This design was run with a modified .lib file in place of the original IHP SG13G2 PDK's. Gate delays, capacitances and power were changed (see the excerpt below), so these are not the results of the original IHP SG13G2. The PDK's .lef, .gds and wire RC files are unchanged.

$ cat src/rtl/div_issuer.sv
// Purpose : in-order request sequencer feeding one shared fixed-point divider.
// Latency : push to response = divider latency + 3 cycles (empty FIFO, divider idle).
// Backpressure: req_ready = !full; a held response (rsp_ready=0) stalls issue while the FIFO fills.
//
// Ports
//   clk, reset                      : clock, synchronous active-high reset (shared with divider)
//   req_valid/req_ready             : request stream, payload req_dividend, req_divisor, req_tag
//   rsp_valid/rsp_ready             : response stream, payload rsp_quotient, rsp_tag,
//                                     rsp_div_by_zero, rsp_timeout
//   div_start/div_ready/div_valid   : divider handshake; div_dividend/div_divisor out, div_quotient in
//   busy                            : any request queued, in flight, or awaiting consumption

`ifndef WIDTH
`define WIDTH 16
`endif
`ifndef Q_BITS
`define Q_BITS 12
`endif

// Purpose : generic in-order FIFO, power-of-two depth, count register separates full/empty.
// Latency : data pushed at edge N is visible on pop_dat from N (fall-through head).
// Backpressure: push_rdy = !full; a pop in the same cycle does not free a slot for a push.
module div_issuer_fifo #(
  parameter int W     = 8,
  parameter int DEPTH = 4
) (
  input  logic         clk,
  input  logic         reset,
  input  logic         push_vld,
  output logic         push_rdy,
  input  logic [W-1:0] push_dat,
  output logic         pop_vld,
  input  logic         pop_rdy,
  output logic [W-1:0] pop_dat
);

  localparam int AW = (DEPTH > 2) ? $clog2(DEPTH) : 1;
  localparam int CW = $clog2(DEPTH + 1);

  logic [W-1:0]  mem [DEPTH];
  logic [AW-1:0] wr_ptr;
  logic [AW-1:0] rd_ptr;
  logic [CW-1:0] count;
  logic          do_push;
  logic          do_pop;

  assign push_rdy = (count != CW'(DEPTH));
  assign pop_vld  = (count != '0);
  assign do_push  = push_vld && push_rdy;
  assign do_pop   = pop_rdy && pop_vld;
  assign pop_dat  = mem[rd_ptr];

  // Pointers wrap naturally because DEPTH is a power of two.
  always_ff @(posedge clk) begin
    if (reset) begin
      wr_ptr <= '0;
      rd_ptr <= '0;
      count  <= '0;
    end else begin
      if (do_push) begin
        wr_ptr <= wr_ptr + 1'b1;
      end
      if (do_pop) begin
        rd_ptr <= rd_ptr + 1'b1;
      end
      if (do_push && !do_pop) begin
        count <= count + 1'b1;
      end else if (do_pop && !do_push) begin
        count <= count - 1'b1;
      end
    end
  end

  // Storage needs no reset: nothing is read while count is zero.
  always_ff @(posedge clk) begin
    if (do_push) begin
      mem[wr_ptr] <= push_dat;
    end
  end

endmodule

module div_issuer #(
  parameter int WIDTH   = `WIDTH,
  parameter int Q_BITS  = `Q_BITS,
  parameter int DEPTH   = 4,
  parameter int TAG_W   = 4,
  parameter int TIMEOUT = 64
) (
  input  logic             clk,
  input  logic             reset,
  input  logic             req_valid,
  output logic             req_ready,
  input  logic [WIDTH-1:0] req_dividend,
  input  logic [WIDTH-1:0] req_divisor,
  input  logic [TAG_W-1:0] req_tag,
  output logic             rsp_valid,
  input  logic             rsp_ready,
  output logic [WIDTH-1:0] rsp_quotient,
  output logic [TAG_W-1:0] rsp_tag,
  output logic             rsp_div_by_zero,
  output logic             rsp_timeout,
  output logic             div_start,
  input  logic             div_ready,
  input  logic             div_valid,
  output logic [WIDTH-1:0] div_dividend,
  output logic [WIDTH-1:0] div_divisor,
  input  logic [WIDTH-1:0] div_quotient,
  output logic             busy
);

  // Reject configurations the pointer arithmetic and the divider cannot support.
  if (Q_BITS >= WIDTH || DEPTH < 2 || (DEPTH & (DEPTH - 1)) != 0 || TIMEOUT < 1) begin : g_bad_cfg
    $error("div_issuer: illegal parameter combination");
  end

  localparam int TO_W = (TIMEOUT > 2) ? $clog2(TIMEOUT) : 1;
  localparam logic [TO_W-1:0] TO_LAST = TO_W'(TIMEOUT - 1);

  typedef struct packed {
    logic [TAG_W-1:0] tag;
    logic [WIDTH-1:0] dividend;
    logic [WIDTH-1:0] divisor;
  } req_t;

  typedef enum logic [1:0] {
    S_IDLE  = 2'd0,
    S_ISSUE = 2'd1,
    S_WAIT  = 2'd2
  } state_t;

  state_t           state;
  state_t           state_nxt;
  req_t             push_dat;
  req_t             head_dat;
  logic             fifo_vld;
  logic             fifo_rdy;
  logic             slot_free;
  logic             issue_go;
  logic             done_ok;
  logic             done_to;
  logic [TAG_W-1:0] cur_tag;
  logic [TO_W-1:0]  to_cnt;

  assign push_dat = '{tag: req_tag, dividend: req_dividend, divisor: req_divisor};

  div_issuer_fifo #(
    .W     ($bits(req_t)),
    .DEPTH (DEPTH)
  ) u_req_fifo (
    .clk      (clk),
    .reset    (reset),
    .push_vld (req_valid),
    .push_rdy (fifo_rdy),
    .push_dat (push_dat),
    .pop_vld  (fifo_vld),
    .pop_rdy  (issue_go),
    .pop_dat  (head_dat)
  );

  assign req_ready = fifo_rdy;

  // The response register is free this cycle if empty or being drained now;
  // this keeps back-to-back issue one cycle behind each capture.
  assign slot_free = !rsp_valid || rsp_ready;

  assign busy = fifo_vld || (state != S_IDLE) || rsp_valid;

  always_ff @(posedge clk) begin
    if (reset) begin
      state <= S_IDLE;
    end else begin
      state <= state_nxt;
    end
  end

  always_comb begin
    state_nxt = state;
    issue_go  = 1'b0;
    done_ok   = 1'b0;
    done_to   = 1'b0;
    case (state)
      S_IDLE: begin
        if (fifo_vld && div_ready && slot_free) begin
          issue_go  = 1'b1;
          state_nxt = S_ISSUE;
        end
      end
      S_ISSUE: begin
        state_nxt = S_WAIT;
      end
      S_WAIT: begin
        // A result arriving on the last permitted cycle still wins over timeout.
        if (div_valid) begin
          done_ok   = 1'b1;
          state_nxt = S_IDLE;
        end else if (to_cnt == TO_LAST) begin
          done_to   = 1'b1;
          state_nxt = S_IDLE;
        end
      end
      default: begin
        state_nxt = S_IDLE;
      end
    endcase
  end

  // Issue path: operands are loaded only on pop and held untouched until the
  // next pop, because the divider forms the result sign from its live inputs.
  always_ff @(posedge clk) begin
    if (reset) begin
      div_start    <= 1'b0;
      div_dividend <= '0;
      div_divisor  <= '0;
      cur_tag      <= '0;
      to_cnt       <= '0;
    end else begin
      div_start <= issue_go;
      if (issue_go) begin
        div_dividend <= head_dat.dividend;
        div_divisor  <= head_dat.divisor;
        cur_tag      <= head_dat.tag;
      end
      if (state == S_ISSUE) begin
        to_cnt <= '0;
      end else if (state == S_WAIT) begin
        to_cnt <= to_cnt + 1'b1;
      end
    end
  end

  // Response register. div_valid outside S_WAIT never reaches done_ok, so a
  // late result from an abandoned operation is dropped here.
  always_ff @(posedge clk) begin
    if (reset) begin
      rsp_valid       <= 1'b0;
      rsp_quotient    <= '0;
      rsp_tag         <= '0;
      rsp_div_by_zero <= 1'b0;
      rsp_timeout     <= 1'b0;
    end else if (done_ok) begin
      rsp_valid       <= 1'b1;
      rsp_quotient    <= div_quotient;
      rsp_tag         <= cur_tag;
      rsp_div_by_zero <= (div_divisor == '0);
      rsp_timeout     <= 1'b0;
    end else if (done_to) begin
      rsp_valid       <= 1'b1;
      rsp_quotient    <= '0;
      rsp_tag         <= cur_tag;
      rsp_div_by_zero <= 1'b0;
      rsp_timeout     <= 1'b1;
    end else if (rsp_valid && rsp_ready) begin
      rsp_valid <= 1'b0;
    end
  end

endmodule
$ cat config.mk
export PLATFORM = ihp-sg13g2
export DESIGN_NAME = div_issuer
export DESIGN_NICKNAME = d
export VERILOG_FILES = /design/src/rtl/div_issuer.sv
export SDC_FILE = /design/constraint.sdc
export NUM_CORES = 1
export LEC_CHECK = 0
export BUFFER_PORTS_ARGS = -buffer_cell sg13g2_buf_2
export CAP_MARGIN = 20
export CORE_ASPECT_RATIO = 0.8
export CORE_MARGIN = 22
export CORE_UTILIZATION = 30
export CTS_CLUSTER_SIZE = 8
export DETAILED_ROUTE_END_ITERATION = 10
export LIB_FILES = /design/modified/sg13g2_stdcell_typ_1p20V_25C.lib
export MAX_ROUTING_LAYER = Metal4
export PLACE_DENSITY = 0.48
export REMOVE_ABC_BUFFERS = 1
export SLEW_MARGIN = 5
export SYNTH_ARGS = -nofsm -noshare
export SYNTH_HDL_FRONTEND = slang
export SYNTH_SLANG_ARGS = --single-unit
export TNS_END_PERCENT = 5
$ cat constraint.sdc
create_clock -name clk -period 2.1 [get_ports clk]
set_input_delay 0.105 -clock clk [delete_from_list [all_inputs] [get_ports clk]]
set_output_delay 0.105 -clock clk [all_outputs]
set_load 0.01 [all_outputs]
$ cat ihp-sg13g2_excerpts/config.mk
# From ihp-sg13g2/config.mk (excerpt)
# A value set with ?= is a default, which the design's own settings replace.
export DONT_USE_CELLS += \
sg13g2_lgcp_1 \
sg13g2_sighold \
sg13g2_slgcp_1 \
sg13g2_dfrbp_2
export CORE_MARGIN ?= 17.5
export PLACE_DENSITY ?= 0.65
export MIN_ROUTING_LAYER    ?= Metal2
export MAX_ROUTING_LAYER    ?= Metal5
$ cat ihp-sg13g2_excerpts/tech.lef
# From ihp-sg13g2/lef/sg13g2_tech.lef (excerpt)
LAYER Metal2
  TYPE ROUTING ;
  DIRECTION VERTICAL ;
  PITCH 0.48 ;
  WIDTH 0.20 ;
END Metal2
LAYER Metal3
  TYPE ROUTING ;
  DIRECTION HORIZONTAL ;
  PITCH 0.42 ;
  WIDTH 0.20 ;
END Metal3
LAYER Metal4
  TYPE ROUTING ;
  DIRECTION VERTICAL ;
  PITCH 0.48 ;
  WIDTH 0.20 ;
END Metal4
LAYER Metal5
  TYPE ROUTING ;
  DIRECTION HORIZONTAL ;
  PITCH 0.42 ;
  WIDTH 0.20 ;
END Metal5
# From ihp-sg13g2/lef/sg13g2_stdcell.lef (excerpt)
SITE CoreSite
  CLASS CORE ;
  SIZE 0.48 BY 3.78 ;
END CoreSite
$ cat ihp-sg13g2_excerpts/setRC.tcl
# From ihp-sg13g2/setRC.tcl (excerpt)
# Resistance in kohm and capacitance in pF, per um of wire. Final timing uses extracted values instead.
set_layer_rc -layer Metal2 -resistance 2.53519E-03 -capacitance 1.69121E-04
set_layer_rc -layer Metal3 -resistance 1.54329E-03 -capacitance 1.82832E-04
set_layer_rc -layer Metal4 -resistance 6.31424E-04 -capacitance 1.66454E-04
set_layer_rc -layer Metal5 -resistance 6.84051E-04 -capacitance 8.57431E-05
set_wire_rc -signal -resistance 2.07259E-03 -capacitance 1.73072E-04
set_wire_rc -clock -resistance 2.48603E-03 -capacitance 1.44812E-04
$ cat ihp-sg13g2_excerpts/modified/cells.lib
/* modified .lib: these are not the original PDK's values */
/* An excerpt, not the whole library; the values are the modified ones that the flow read. Cells:
   for some kinds of gate, the type with the most total area after synthesis. It also covers part of
   the worst setup path after synthesis. Some of that path's arcs have their delay table, with only
   the index points near the path's slews and loads. Of an arc's conditions, only those that set its
   delay on the path are kept. The other tables are samples, cut to their first index points. Other
   cells, attributes and tables are omitted. */
/* /design/modified/sg13g2_stdcell_typ_1p20V_25C.lib (modified) */
library (sg13g2_stdcell_typ_1p20V_25C) {
  delay_model : table_lookup;
  capacitive_load_unit (1,pf);
  leakage_power_unit : "1pW";
  time_unit : "1ns";
  voltage_unit : "1V";
  input_threshold_pct_fall : 50;
  input_threshold_pct_rise : 50;
  nom_voltage : 1.2;
  output_threshold_pct_fall : 50;
  output_threshold_pct_rise : 50;
  slew_lower_threshold_pct_fall : 20;
  slew_lower_threshold_pct_rise : 20;
  slew_upper_threshold_pct_fall : 80;
  slew_upper_threshold_pct_rise : 80;
  power_lut_template (POWER_7x7ds1) {
    variable_1 : input_transition_time;
    variable_2 : total_output_net_capacitance;
  }
  lu_table_template (TIMING_DELAY_7x7ds1) {
    variable_1 : input_net_transition;
    variable_2 : total_output_net_capacitance;
  }
  power_lut_template (passive_POWER_7x1ds1) {
    variable_1 : input_transition_time;
  }
  cell (sg13g2_a21o_1) {
    area : 12.7008;
    pin (X) {
      direction : "output";
      function : "((A1*A2)+B1)";
      timing () {
        related_pin : "A2";
        timing_sense : positive_unate;
        timing_type : combinational;
        when : "!B1";
        cell_fall (TIMING_DELAY_7x7ds1) {
          index_1 ("0.0186, 0.0966");
          index_2 ("0.001, 0.0234");
          values ( \
            "0.140774, 0.231046", \
            "0.184526, 0.275719" \
          );
        }
      }
    }
    pin (A1) {
      direction : "input";
      capacitance : 0.00250017;
      rise_capacitance : 0.00249318;
      fall_capacitance : 0.00250717;
    }
    pin (A2) {
      direction : "input";
      capacitance : 0.00258275;
      rise_capacitance : 0.00262328;
      fall_capacitance : 0.00254222;
    }
    pin (B1) {
      direction : "input";
      capacitance : 0.0024211;
      rise_capacitance : 0.00248028;
      fall_capacitance : 0.00236193;
    }
  }
  cell (sg13g2_a21oi_1) {
    area : 9.072;
    cell_leakage_power : 73.2653;
    pin (Y) {
      direction : "output";
      function : "!((A1*A2)+B1)";
    }
    pin (A1) {
      direction : "input";
      capacitance : 0.00277281;
      rise_capacitance : 0.00274705;
      fall_capacitance : 0.00279857;
    }
    pin (A2) {
      direction : "input";
      capacitance : 0.00280553;
      rise_capacitance : 0.00284815;
      fall_capacitance : 0.00276291;
    }
    pin (B1) {
      direction : "input";
      capacitance : 0.00264803;
      rise_capacitance : 0.0027129;
      fall_capacitance : 0.00258317;
    }
  }
  cell (sg13g2_and2_1) {
    area : 9.072;
    cell_leakage_power : 136.234;
    pin (X) {
      direction : "output";
      function : "(A*B)";
    }
    pin (A) {
      direction : "input";
      capacitance : 0.00264426;
      rise_capacitance : 0.00264614;
      fall_capacitance : 0.00264237;
    }
    pin (B) {
      direction : "input";
      capacitance : 0.00263756;
      rise_capacitance : 0.00269308;
      fall_capacitance : 0.00258205;
    }
  }
  cell (sg13g2_and3_1) {
    area : 12.7008;
    pin (X) {
      direction : "output";
      function : "(A*B*C)";
      timing () {
        related_pin : "A";
        timing_sense : positive_unate;
        timing_type : combinational;
        cell_rise (TIMING_DELAY_7x7ds1) {
          index_1 ("0.0186, 0.0966");
          index_2 ("0.001, 0.0234");
          values ( \
            "0.0988904, 0.182059", \
            "0.13387, 0.2176" \
          );
        }
      }
    }
    pin (A) {
      direction : "input";
      capacitance : 0.00263715;
      rise_capacitance : 0.00262974;
      fall_capacitance : 0.00264454;
    }
    pin (B) {
      direction : "input";
      capacitance : 0.00261499;
      rise_capacitance : 0.00265879;
      fall_capacitance : 0.00257118;
    }
    pin (C) {
      direction : "input";
      capacitance : 0.00262338;
      rise_capacitance : 0.00267967;
      fall_capacitance : 0.00256708;
    }
  }
  cell (sg13g2_buf_8) {
    area : 23.5872;
    cell_leakage_power : 706.544;
    pin (X) {
      direction : "output";
      function : "A";
      timing () {
        related_pin : "A";
        timing_sense : positive_unate;
        timing_type : combinational;
        cell_fall (TIMING_DELAY_7x7ds1) {
          index_1 ("0.0186, 0.0966, 0.174");
          index_2 ("0.001, 0.1872");
          values ( \
            "0.0832139, 0.169731", \
            "0.132261, 0.220375", \
            "0.164917, 0.255887" \
          );
        }
      }
    }
    pin (A) {
      direction : "input";
      capacitance : 0.0111355;
      rise_capacitance : 0.0113215;
      fall_capacitance : 0.0109495;
    }
  }
  cell (sg13g2_dfrbpq_1) {
    area : 48.9888;
    cell_leakage_power : 301.204;
    pin (Q) {
      direction : "output";
      function : "IQ";
      timing () {
        related_pin : "CLK";
        timing_sense : non_unate;
        timing_type : rising_edge;
        cell_rise (TIMING_DELAY_7x7ds1) {
          index_1 ("0.0186, 0.0966");
          index_2 ("0.001, 0.0234");
          values ( \
            "0.186011, 0.263652", \
            "0.230721, 0.309045" \
          );
        }
      }
    }
    pin (CLK) {
      direction : "input";
      capacitance : 0.00276968;
      rise_capacitance : 0.00296935;
      fall_capacitance : 0.00253673;
      internal_power () {
        rise_power (passive_POWER_7x1ds1) {
          index_1 ("0.0186, 0.0966, 0.174");
          values ( \
            "0.00927931, 0.00895482, 0.008977" \
          );
        }
      }
    }
    pin (D) {
      direction : "input";
      capacitance : 0.00141962;
      rise_capacitance : 0.00140953;
      fall_capacitance : 0.00142972;
    }
    pin (RESET_B) {
      direction : "input";
      capacitance : 0.00508666;
      rise_capacitance : 0.00509659;
      fall_capacitance : 0.00507838;
    }
    ff (IQ,IQN) {
      clear : "RESET_B'";
      clocked_on : "CLK";
      next_state : "D";
    }
  }
  cell (sg13g2_inv_1) {
    area : 5.4432;
    cell_leakage_power : 60.4831;
    pin (Y) {
      direction : "output";
      function : "!(A)";
      timing () {
        related_pin : "A";
        timing_sense : negative_unate;
        timing_type : combinational;
        cell_rise (TIMING_DELAY_7x7ds1) {
          index_1 ("0.0186, 0.0966");
          index_2 ("0.001, 0.0234");
          values ( \
            "0.0230325, 0.0950845", \
            "0.0446134, 0.142664" \
          );
        }
      }
    }
    pin (A) {
      direction : "input";
      capacitance : 0.00289612;
      rise_capacitance : 0.00294839;
      fall_capacitance : 0.00284387;
    }
  }
  cell (sg13g2_mux2_1) {
    area : 18.144;
    cell_leakage_power : 172.437;
    pin (X) {
      direction : "output";
      function : "(!S*A0)+(S*A1)";
      timing () {
        related_pin : "A0";
        timing_sense : positive_unate;
        timing_type : combinational;
        cell_rise (TIMING_DELAY_7x7ds1) {
          index_1 ("0.0186, 0.0966");
          index_2 ("0.001, 0.0234");
          values ( \
            "0.112756, 0.213546", \
            "0.163441, 0.264706" \
          );
        }
      }
      internal_power () {
        related_pin : "S";
        rise_power (POWER_7x7ds1) {
          index_1 ("0.0186, 0.0966");
          index_2 ("0.001, 0.0234");
          values ( \
            "0.00907677, 0.00945737", \
            "0.00898543, 0.00934673" \
          );
        }
      }
    }
    pin (A0) {
      direction : "input";
      capacitance : 0.00389277;
      rise_capacitance : 0.00395221;
      fall_capacitance : 0.00383331;
    }
    pin (A1) {
      direction : "input";
      capacitance : 0.00403845;
      rise_capacitance : 0.00409766;
      fall_capacitance : 0.00397925;
    }
    pin (S) {
      direction : "input";
      capacitance : 0.00707043;
      rise_capacitance : 0.00713523;
      fall_capacitance : 0.00700564;
    }
  }
  cell (sg13g2_nand2_1) {
    area : 7.2576;
    cell_leakage_power : 62.5591;
    pin (Y) {
      direction : "output";
      function : "!(A*B)";
      timing () {
        related_pin : "A";
        timing_sense : negative_unate;
        timing_type : combinational;
        cell_rise (TIMING_DELAY_7x7ds1) {
          index_1 ("0.0186, 0.0966");
          index_2 ("0.001, 0.0234, 0.039");
          values ( \
            "0.0268072, 0.102495, 0.153513", \
            "0.0515726, 0.152825, 0.205663" \
          );
        }
      }
      internal_power () {
        related_pin : "B";
        rise_power (POWER_7x7ds1) {
          index_1 ("0.0186, 0.0966");
          index_2 ("0.001, 0.0234");
          values ( \
            "0.00126598, 0.00136173", \
            "0.00116697, 0.00127338" \
          );
        }
      }
    }
    pin (A) {
      direction : "input";
      capacitance : 0.00282821;
      rise_capacitance : 0.00286909;
      fall_capacitance : 0.00278734;
    }
    pin (B) {
      direction : "input";
      capacitance : 0.00291856;
      rise_capacitance : 0.00303411;
      fall_capacitance : 0.002803;
    }
  }
  cell (sg13g2_nor2_1) {
    area : 7.2576;
    cell_leakage_power : 41.4618;
    pin (Y) {
      direction : "output";
      function : "!(A+B)";
      timing () {
        related_pin : "A";
        timing_sense : negative_unate;
        timing_type : combinational;
        cell_rise (TIMING_DELAY_7x7ds1) {
          index_1 ("0.0186, 0.0966");
          index_2 ("0.001, 0.0234");
          values ( \
            "0.0570491, 0.235167", \
            "0.0892304, 0.277494" \
          );
        }
      }
    }
    pin (A) {
      direction : "input";
      capacitance : 0.0040137;
      rise_capacitance : 0.00397608;
      fall_capacitance : 0.00405132;
    }
    pin (B) {
      direction : "input";
      capacitance : 0.00385316;
      rise_capacitance : 0.00395046;
      fall_capacitance : 0.00375585;
    }
  }
  cell (sg13g2_o21ai_1) {
    area : 9.072;
    cell_leakage_power : 103.845;
    pin (Y) {
      direction : "output";
      function : "!((A1+A2)*B1)";
      timing () {
        related_pin : "A1";
        timing_sense : negative_unate;
        timing_type : combinational;
        cell_rise (TIMING_DELAY_7x7ds1) {
          index_1 ("0.0186, 0.0966, 0.174");
          index_2 ("0.001, 0.0234, 0.039");
          values ( \
            "0.10561, 0.353331, 0.522955", \
            "0.15065, 0.404531, 0.574602", \
            "0.179937, 0.448349, 0.619042" \
          );
        }
      }
    }
    pin (A1) {
      direction : "input";
      capacitance : 0.00357384;
      rise_capacitance : 0.00367203;
      fall_capacitance : 0.00347566;
    }
    pin (A2) {
      direction : "input";
      capacitance : 0.00354104;
      rise_capacitance : 0.00373919;
      fall_capacitance : 0.00334288;
    }
    pin (B1) {
      direction : "input";
      capacitance : 0.00340221;
      rise_capacitance : 0.0034976;
      fall_capacitance : 0.00330682;
    }
  }
  cell (sg13g2_or2_1) {
    area : 9.072;
    cell_leakage_power : 124.087;
    pin (X) {
      direction : "output";
      function : "(A+B)";
      timing () {
        related_pin : "A";
        timing_sense : positive_unate;
        timing_type : combinational;
        cell_rise (TIMING_DELAY_7x7ds1) {
          index_1 ("0.0186, 0.0966, 0.174");
          index_2 ("0.001, 0.0234, 0.039");
          values ( \
            "0.062567, 0.135799, 0.184009", \
            "0.103819, 0.177631, 0.225901", \
            "0.130422, 0.205199, 0.253423" \
          );
        }
      }
    }
    pin (A) {
      direction : "input";
      capacitance : 0.00303656;
      rise_capacitance : 0.00302494;
      fall_capacitance : 0.00304817;
    }
    pin (B) {
      direction : "input";
      capacitance : 0.00282546;
      rise_capacitance : 0.00288922;
      fall_capacitance : 0.00276168;
    }
  }
  cell (sg13g2_tiehi) {
    area : 7.2576;
    cell_leakage_power : 34.8397;
    pin (L_HI) {
      direction : "output";
      function : "1";
    }
  }
  cell (sg13g2_xnor2_1) {
    area : 14.5152;
    cell_leakage_power : 132.442;
    pin (Y) {
      direction : "output";
      function : "!(A^B)";
      timing () {
        related_pin : "A";
        timing_sense : non_unate;
        timing_type : combinational;
        cell_rise (TIMING_DELAY_7x7ds1) {
          index_1 ("0.0186, 0.0966, 0.174");
          index_2 ("0.001, 0.0234, 0.039");
          values ( \
            "0.0549401, 0.188279, 0.27911", \
            "0.0827572, 0.220769, 0.311968", \
            "0.100038, 0.248831, 0.340817" \
          );
        }
      }
    }
    pin (A) {
      direction : "input";
      capacitance : 0.00764563;
      rise_capacitance : 0.00769077;
      fall_capacitance : 0.0076005;
    }
    pin (B) {
      direction : "input";
      capacitance : 0.0069201;
      rise_capacitance : 0.00694907;
      fall_capacitance : 0.00689113;
    }
  }
}
The following results are with the modified .lib, not the original.
Cells and area after synthesis, for the excerpt's cell types
Instances and area
  dfrbpq_1: count 219, total area 10728.5 µm²
  mux2_1: count 144, total area 2612.7 µm²
  nand2_1: count 82, total area 595.1 µm²
  buf_8: count 21, total area 495.3 µm²
  a21oi_1: count 53, total area 480.8 µm²
  a21o_1: count 19, total area 241.3 µm²
  and2_1: count 18, total area 163.3 µm²
  nor2_1: count 15, total area 108.9 µm²
  o21ai_1: count 12, total area 108.9 µm²
  inv_1: count 9, total area 49.0 µm²
  xnor2_1: count 3, total area 43.5 µm²
  or2_1: count 3, total area 27.2 µm²
  and3_1: count 1, total area 12.7 µm²
  tiehi: count 1, total area 7.3 µm²
  other types (22): count 125, total area 2543.8 µm²
  total: count 725, total area 18218.4 µm²

Slew, load and delay along the worst setup path after synthesis
OpenSTA, ideal clock, no wires.
Launch
  path kind: register to register
  clock arrival at the launching flip-flop: 0.0000 ns
Arcs
  dfrbpq_1: arc CLK to Q, edges rise to rise, input slew 0.0000 ns, output load 0.0113 pF, arc delay 0.2110 ns
  buf_8: arc A to X, edges rise to rise, input slew 0.0676 ns, output load 0.0267 pF, arc delay 0.1185 ns
  and3_1: arc A to X, edges rise to rise, input slew 0.0382 ns, output load 0.0050 pF, arc delay 0.1226 ns
  buf_4: arc A to X, edges rise to rise, input slew 0.0455 ns, output load 0.0111 pF, arc delay 0.1234 ns
  a21o_2: arc A1 to X, edges rise to rise, input slew 0.0394 ns, output load 0.0113 pF, arc delay 0.1594 ns
  buf_8: arc A to X, edges rise to rise, input slew 0.0580 ns, output load 0.0202 pF, arc delay 0.1090 ns
  a21oi_2: arc A1 to Y, edges rise to fall, input slew 0.0336 ns, output load 0.0110 pF, arc delay 0.0885 ns
  buf_8: arc A to X, edges fall to fall, input slew 0.0829 ns, output load 0.0288 pF, arc delay 0.1368 ns
  buf_8: arc A to X, edges fall to fall, input slew 0.0375 ns, output load 0.0254 pF, arc delay 0.1065 ns
  a21o_1: arc A2 to X, edges fall to fall, input slew 0.0339 ns, output load 0.0014 pF, arc delay 0.1511 ns
At the end point
  data arrival time: 1.3268 ns
  required time: 1.9544 ns
  path slack: 0.6276 ns

The following results are with the modified .lib, not the original.
==> flow_metrics.py <==
metrics = {
    "timing": {
        "worst_slew_pin_slew_ns": 0.541,
        "relSlewSlack": 0.784,
        "drv_fanout": 0,
        "rsz0062_at_grt": "no",
        "slew_viol_final": 0,
        "fin_crit_sh": 0.914,
        "setup_viol": 0,
        "hold_viol": 0,
        "period_minus_slack_ns": 1.92,
        "tns_ns": 0,
        "max_freq_mhz": 521,
        "worst_hold_slack_ns": 0.0555,
        "fin_skew_ns": 0.0129,
    },
    "setup_path": {
        "critical_path_class": "reg -> reg",
        "critPathCapture": "u_req_fifo.mem[1][12]$_DFFE_PP_",
        "critPathCaptureType": "flip-flop",
        "crit_fanout": 8,
        "cp-startpoint": "u_req_fifo.count[0]$_SDFFE_PP0P_",
        "r2r_slack_ns": 0.18,
        "max_stage_delay_ns": 0.44,
        "cp_num_cells": 5,
        "reg2reg_to": "u_req_fifo.mem[1][12]$_DFFE_PP_",
        "crit_family": "simple AND/OR/NAND/NOR gates",
        "path_buf_inv": 1,
        "arrival_ns": 2.24,
        "critPathLaunchType": "flip-flop",
        "cp.required_ns": 2.42,
        "r2r-start": "u_req_fifo.count[0]$_SDFFE_PP0P_",
        "cp_slowest_cell": "buf_1",
        "r2r_cells": 5,
        "crit_chain": "nor2_2, a21oi_2, nor2b_2, buf_1, mux2_1",
    },
    "global_route": {
        "grt_pass1_wl_mm": 52.6,
        "grt_max_degree": 9,
        "grt_pass1_vias": 7348,
        "grt_overflow_total": 0,
        "track_usage": 0.0754,
        "antenna_found_initial": 0,
    },
    "die": {
        "die_x_um": 320,
        "initial_utilization": 0.302,
        "nWellTaps": 0,
        "num_rows": 58,
        "ios": 116,
        "die_h_um": 264,
        "core_sq_mm": 0.0603,
        "dieArea_sq_mm": 0.0845,
    },
    "job": {
        "cap_violations": 0,
    },
    "route": {
        "vias": 6305,
        "viasPerCell": 5.40,
        "postRouteAntennaNets": 0,
        "first_pass_iters": 4,
        "wl_per_cell_um": 29.6,
        "drtIter0Drc": 163,
        "routed_wl_mm": 34.6,
        "drc_errors": 0,
    },
    "power": {
        "ir_drop_uv": 9990,
        "power.density_mw_per_mm2": 457,
        "p_leak_nw": 1540,
    },
    "clocking": {
        "cts_max_path_buffers": 3,
        "cts_tree": "built",
        "clkSinkCount": 219,
        "cts.htree.levels": 2,
        "cts_made_buffers": 33,
        "path_clk_slew_ns": 0.04,
        "cts_setup_buffers": 0,
        "worstSkewPairLatency_ns": 0.47,
        "cts.root.buffer_cell": "buf_8",
    },
    "finish": {
        "nFillCells": 3677,
        "diodes": 0,
        "fin_nets": 1227,
        "post_route_cells_drive_above_1_share": 0.166,
        "layout_common_cells": "dfrbpq_1 (219), tiehi (219), mux2_1 (144)",
        "seq_area_sq_mm": 0.0107,
        "multi_input_area_sq_mm": 0.00641,
        "area_growth_pct": 25.4,
    },
    "place": {
        "hpwl_mm": 26.2,
        "io_buffers": 115,
        "routabilityCongestion": 0.683,
    },
    "logic_synthesis": {
        "ys_warn_count": 1,
        "ys_top_cells_by_area": "dfrbpq_1 (59%), mux2_1 (14%), mux4_1 (7.5%)",
        "syn_area_sq_mm": 0.0182,
        "synth.distinct_cells": 36,
        "avgSynthCellArea_sq_um": 25.1,
        "synth_area_leader_cell": "dfrbpq_1",
        "ys_ff_latch": 219,
        "synth_cells": 725,
        "synth_top_area_frac": 0.589,
        "seq_area_frac_synth": 0.589,
    },
    "hold_path": {
        "min_from": "req_valid",
        "hp-class": "in -> reg",
    },
    "run_status": {
        "status": "finished, final reports clean",
    },
}
## final cells by class
type                       instances  area share
inverter                           9     0.00214
clock inverter                     1    0.000476
multi-input combinational        442       0.280
clock buffer                      33      0.0607
sequential                       219       0.469
timing repair buffer             245       0.117
tie                              219      0.0695
## tightest hold or removal path: cells and delay by family
kind | cells | cell delay, ns
buf+inv | 1 | 0.11
simple gates | 2 | 0.11
xor+xnor | 1 | 0.08
compound gates | 1 | 0.07
## through the flow
stage          cells  setup WS (ns)   util  power (mW)  area [sq um]
6_report        1168          0.180  0.379        10.4         22900
5_1_grt         1168         0.0532  0.379        10.9         22900
4_1_cts         1168          0.123  0.379        10.5         22900
3_3_place_gp    1080          0.183  0.341        7.56         20600
3_5_place_dp    1080          0.141  0.341        7.56         20600
2_1_floorplan    889          -1.07      -        7.19         18800
## power breakdown
group	internal, mW	total, mW	switching (mW)
logic	0.806	1.32	0.516
clock network	1.58	2.90	1.32
registers	5.81	6.21	0.406
total	8.20	10.4	2.24
## synthesized netlist by cell type
| cell type | count |
|---|---|
| nand2b_1 | 4 |
| buf_1 | 12 |
| nor2_2 | 1 |
| dfrbpq_1 | 219 |
| or2_1 | 3 |
| nor2b_1 | 5 |
| and3_2 | 2 |
| a21o_1 | 19 |
| nor4_1 | 8 |
| or4_1 | 1 |
| inv_1 | 9 |
| nor3_1 | 4 |
| nor3_2 | 3 |
| a21oi_2 | 3 |
| buf_8 | 21 |
| and3_1 | 1 |
| buf_16 | 6 |
| nand2_1 | 82 |
| mux2_1 | 144 |
| nor2_1 | 15 |
| buf_2 | 9 |
| and4_1 | 2 |
| o21ai_1 | 12 |
| and2_1 | 18 |
| a221oi_1 | 2 |
| buf_4 | 6 |
| nand3b_1 | 5 |
| nor2b_2 | 2 |
| nand3_1 | 10 |
| xnor2_1 | 3 |
| a21oi_1 | 53 |
| a21o_2 | 1 |
| tiehi | 1 |
| nor4_2 | 1 |
| nand4_1 | 2 |
| mux4_1 | 36 |
## worst min path at each step
stage	to	slack [ns]	depth (start not counted)
5_1_grt	u_req_fifo.count[1]$_SDFFE_PP0P_	0.02	3
4_1_cts	u_req_fifo.wr_ptr[1]$_SDFFE_PP0P_	0.02	5
6_report	u_req_fifo.wr_ptr[1]$_SDFFE_PP0P_	0.06	5
3_3_place_gp	div_dividend[4]$_SDFFE_PP0P_	0.36	2
2_1_floorplan	cur_tag[0]$_SDFFE_PP0P_	0.17	1
3_5_place_dp	rsp_timeout$_SDFFE_PP0P_	0.36	2
## logic make-up (layout without fill, tap and decap cells)
family,count (synthesis),count (layout),share of synthesized area
DFF,219,219,0.589
muxes,180,180,0.219
and+or+nand+nor,169,169,0.0804
AOI/OAI and AO/OA,90,90,0.0504
buffers and inverters,63,288,0.0589
xor gates and xnor gates,3,3,0.00239
other,1,219,0.000398
## layer usage
layer / wire [um] / part of all wire / vias to the layer above / global-route usage
Metal1: - / - / 3468 / -
Metal2: 16600 / 0.48 / 2822 / 0.116
Metal3: 17900 / 0.52 / 15 / 0.103
Metal4: 31 / 0.00090 / 0 / 0
Metal5: 0 / 0 / - / -
## registers in the layout (all words and copies together), names as in the netlist, 3 cells and up
| signal | count |
|---|---|
| u_req_fifo.mem | 144 |
| div_dividend | 16 |
| div_divisor | 16 |
| rsp_quotient | 16 |
| to_cnt | 6 |
| cur_tag | 4 |
| rsp_tag | 4 |
| u_req_fifo.count | 3 |
## repair_timing
| action | 4_1_cts | 5_1_grt |
|---|---|---|
| gates resized for setup | 0 | 0 |
| hold endpoints to repair | 162 | 0 |
| hold buffers | 54 | 0 |
| setup endpoints to repair | 0 | 0 |
Note: power is estimated with default switching activity, not from simulation.
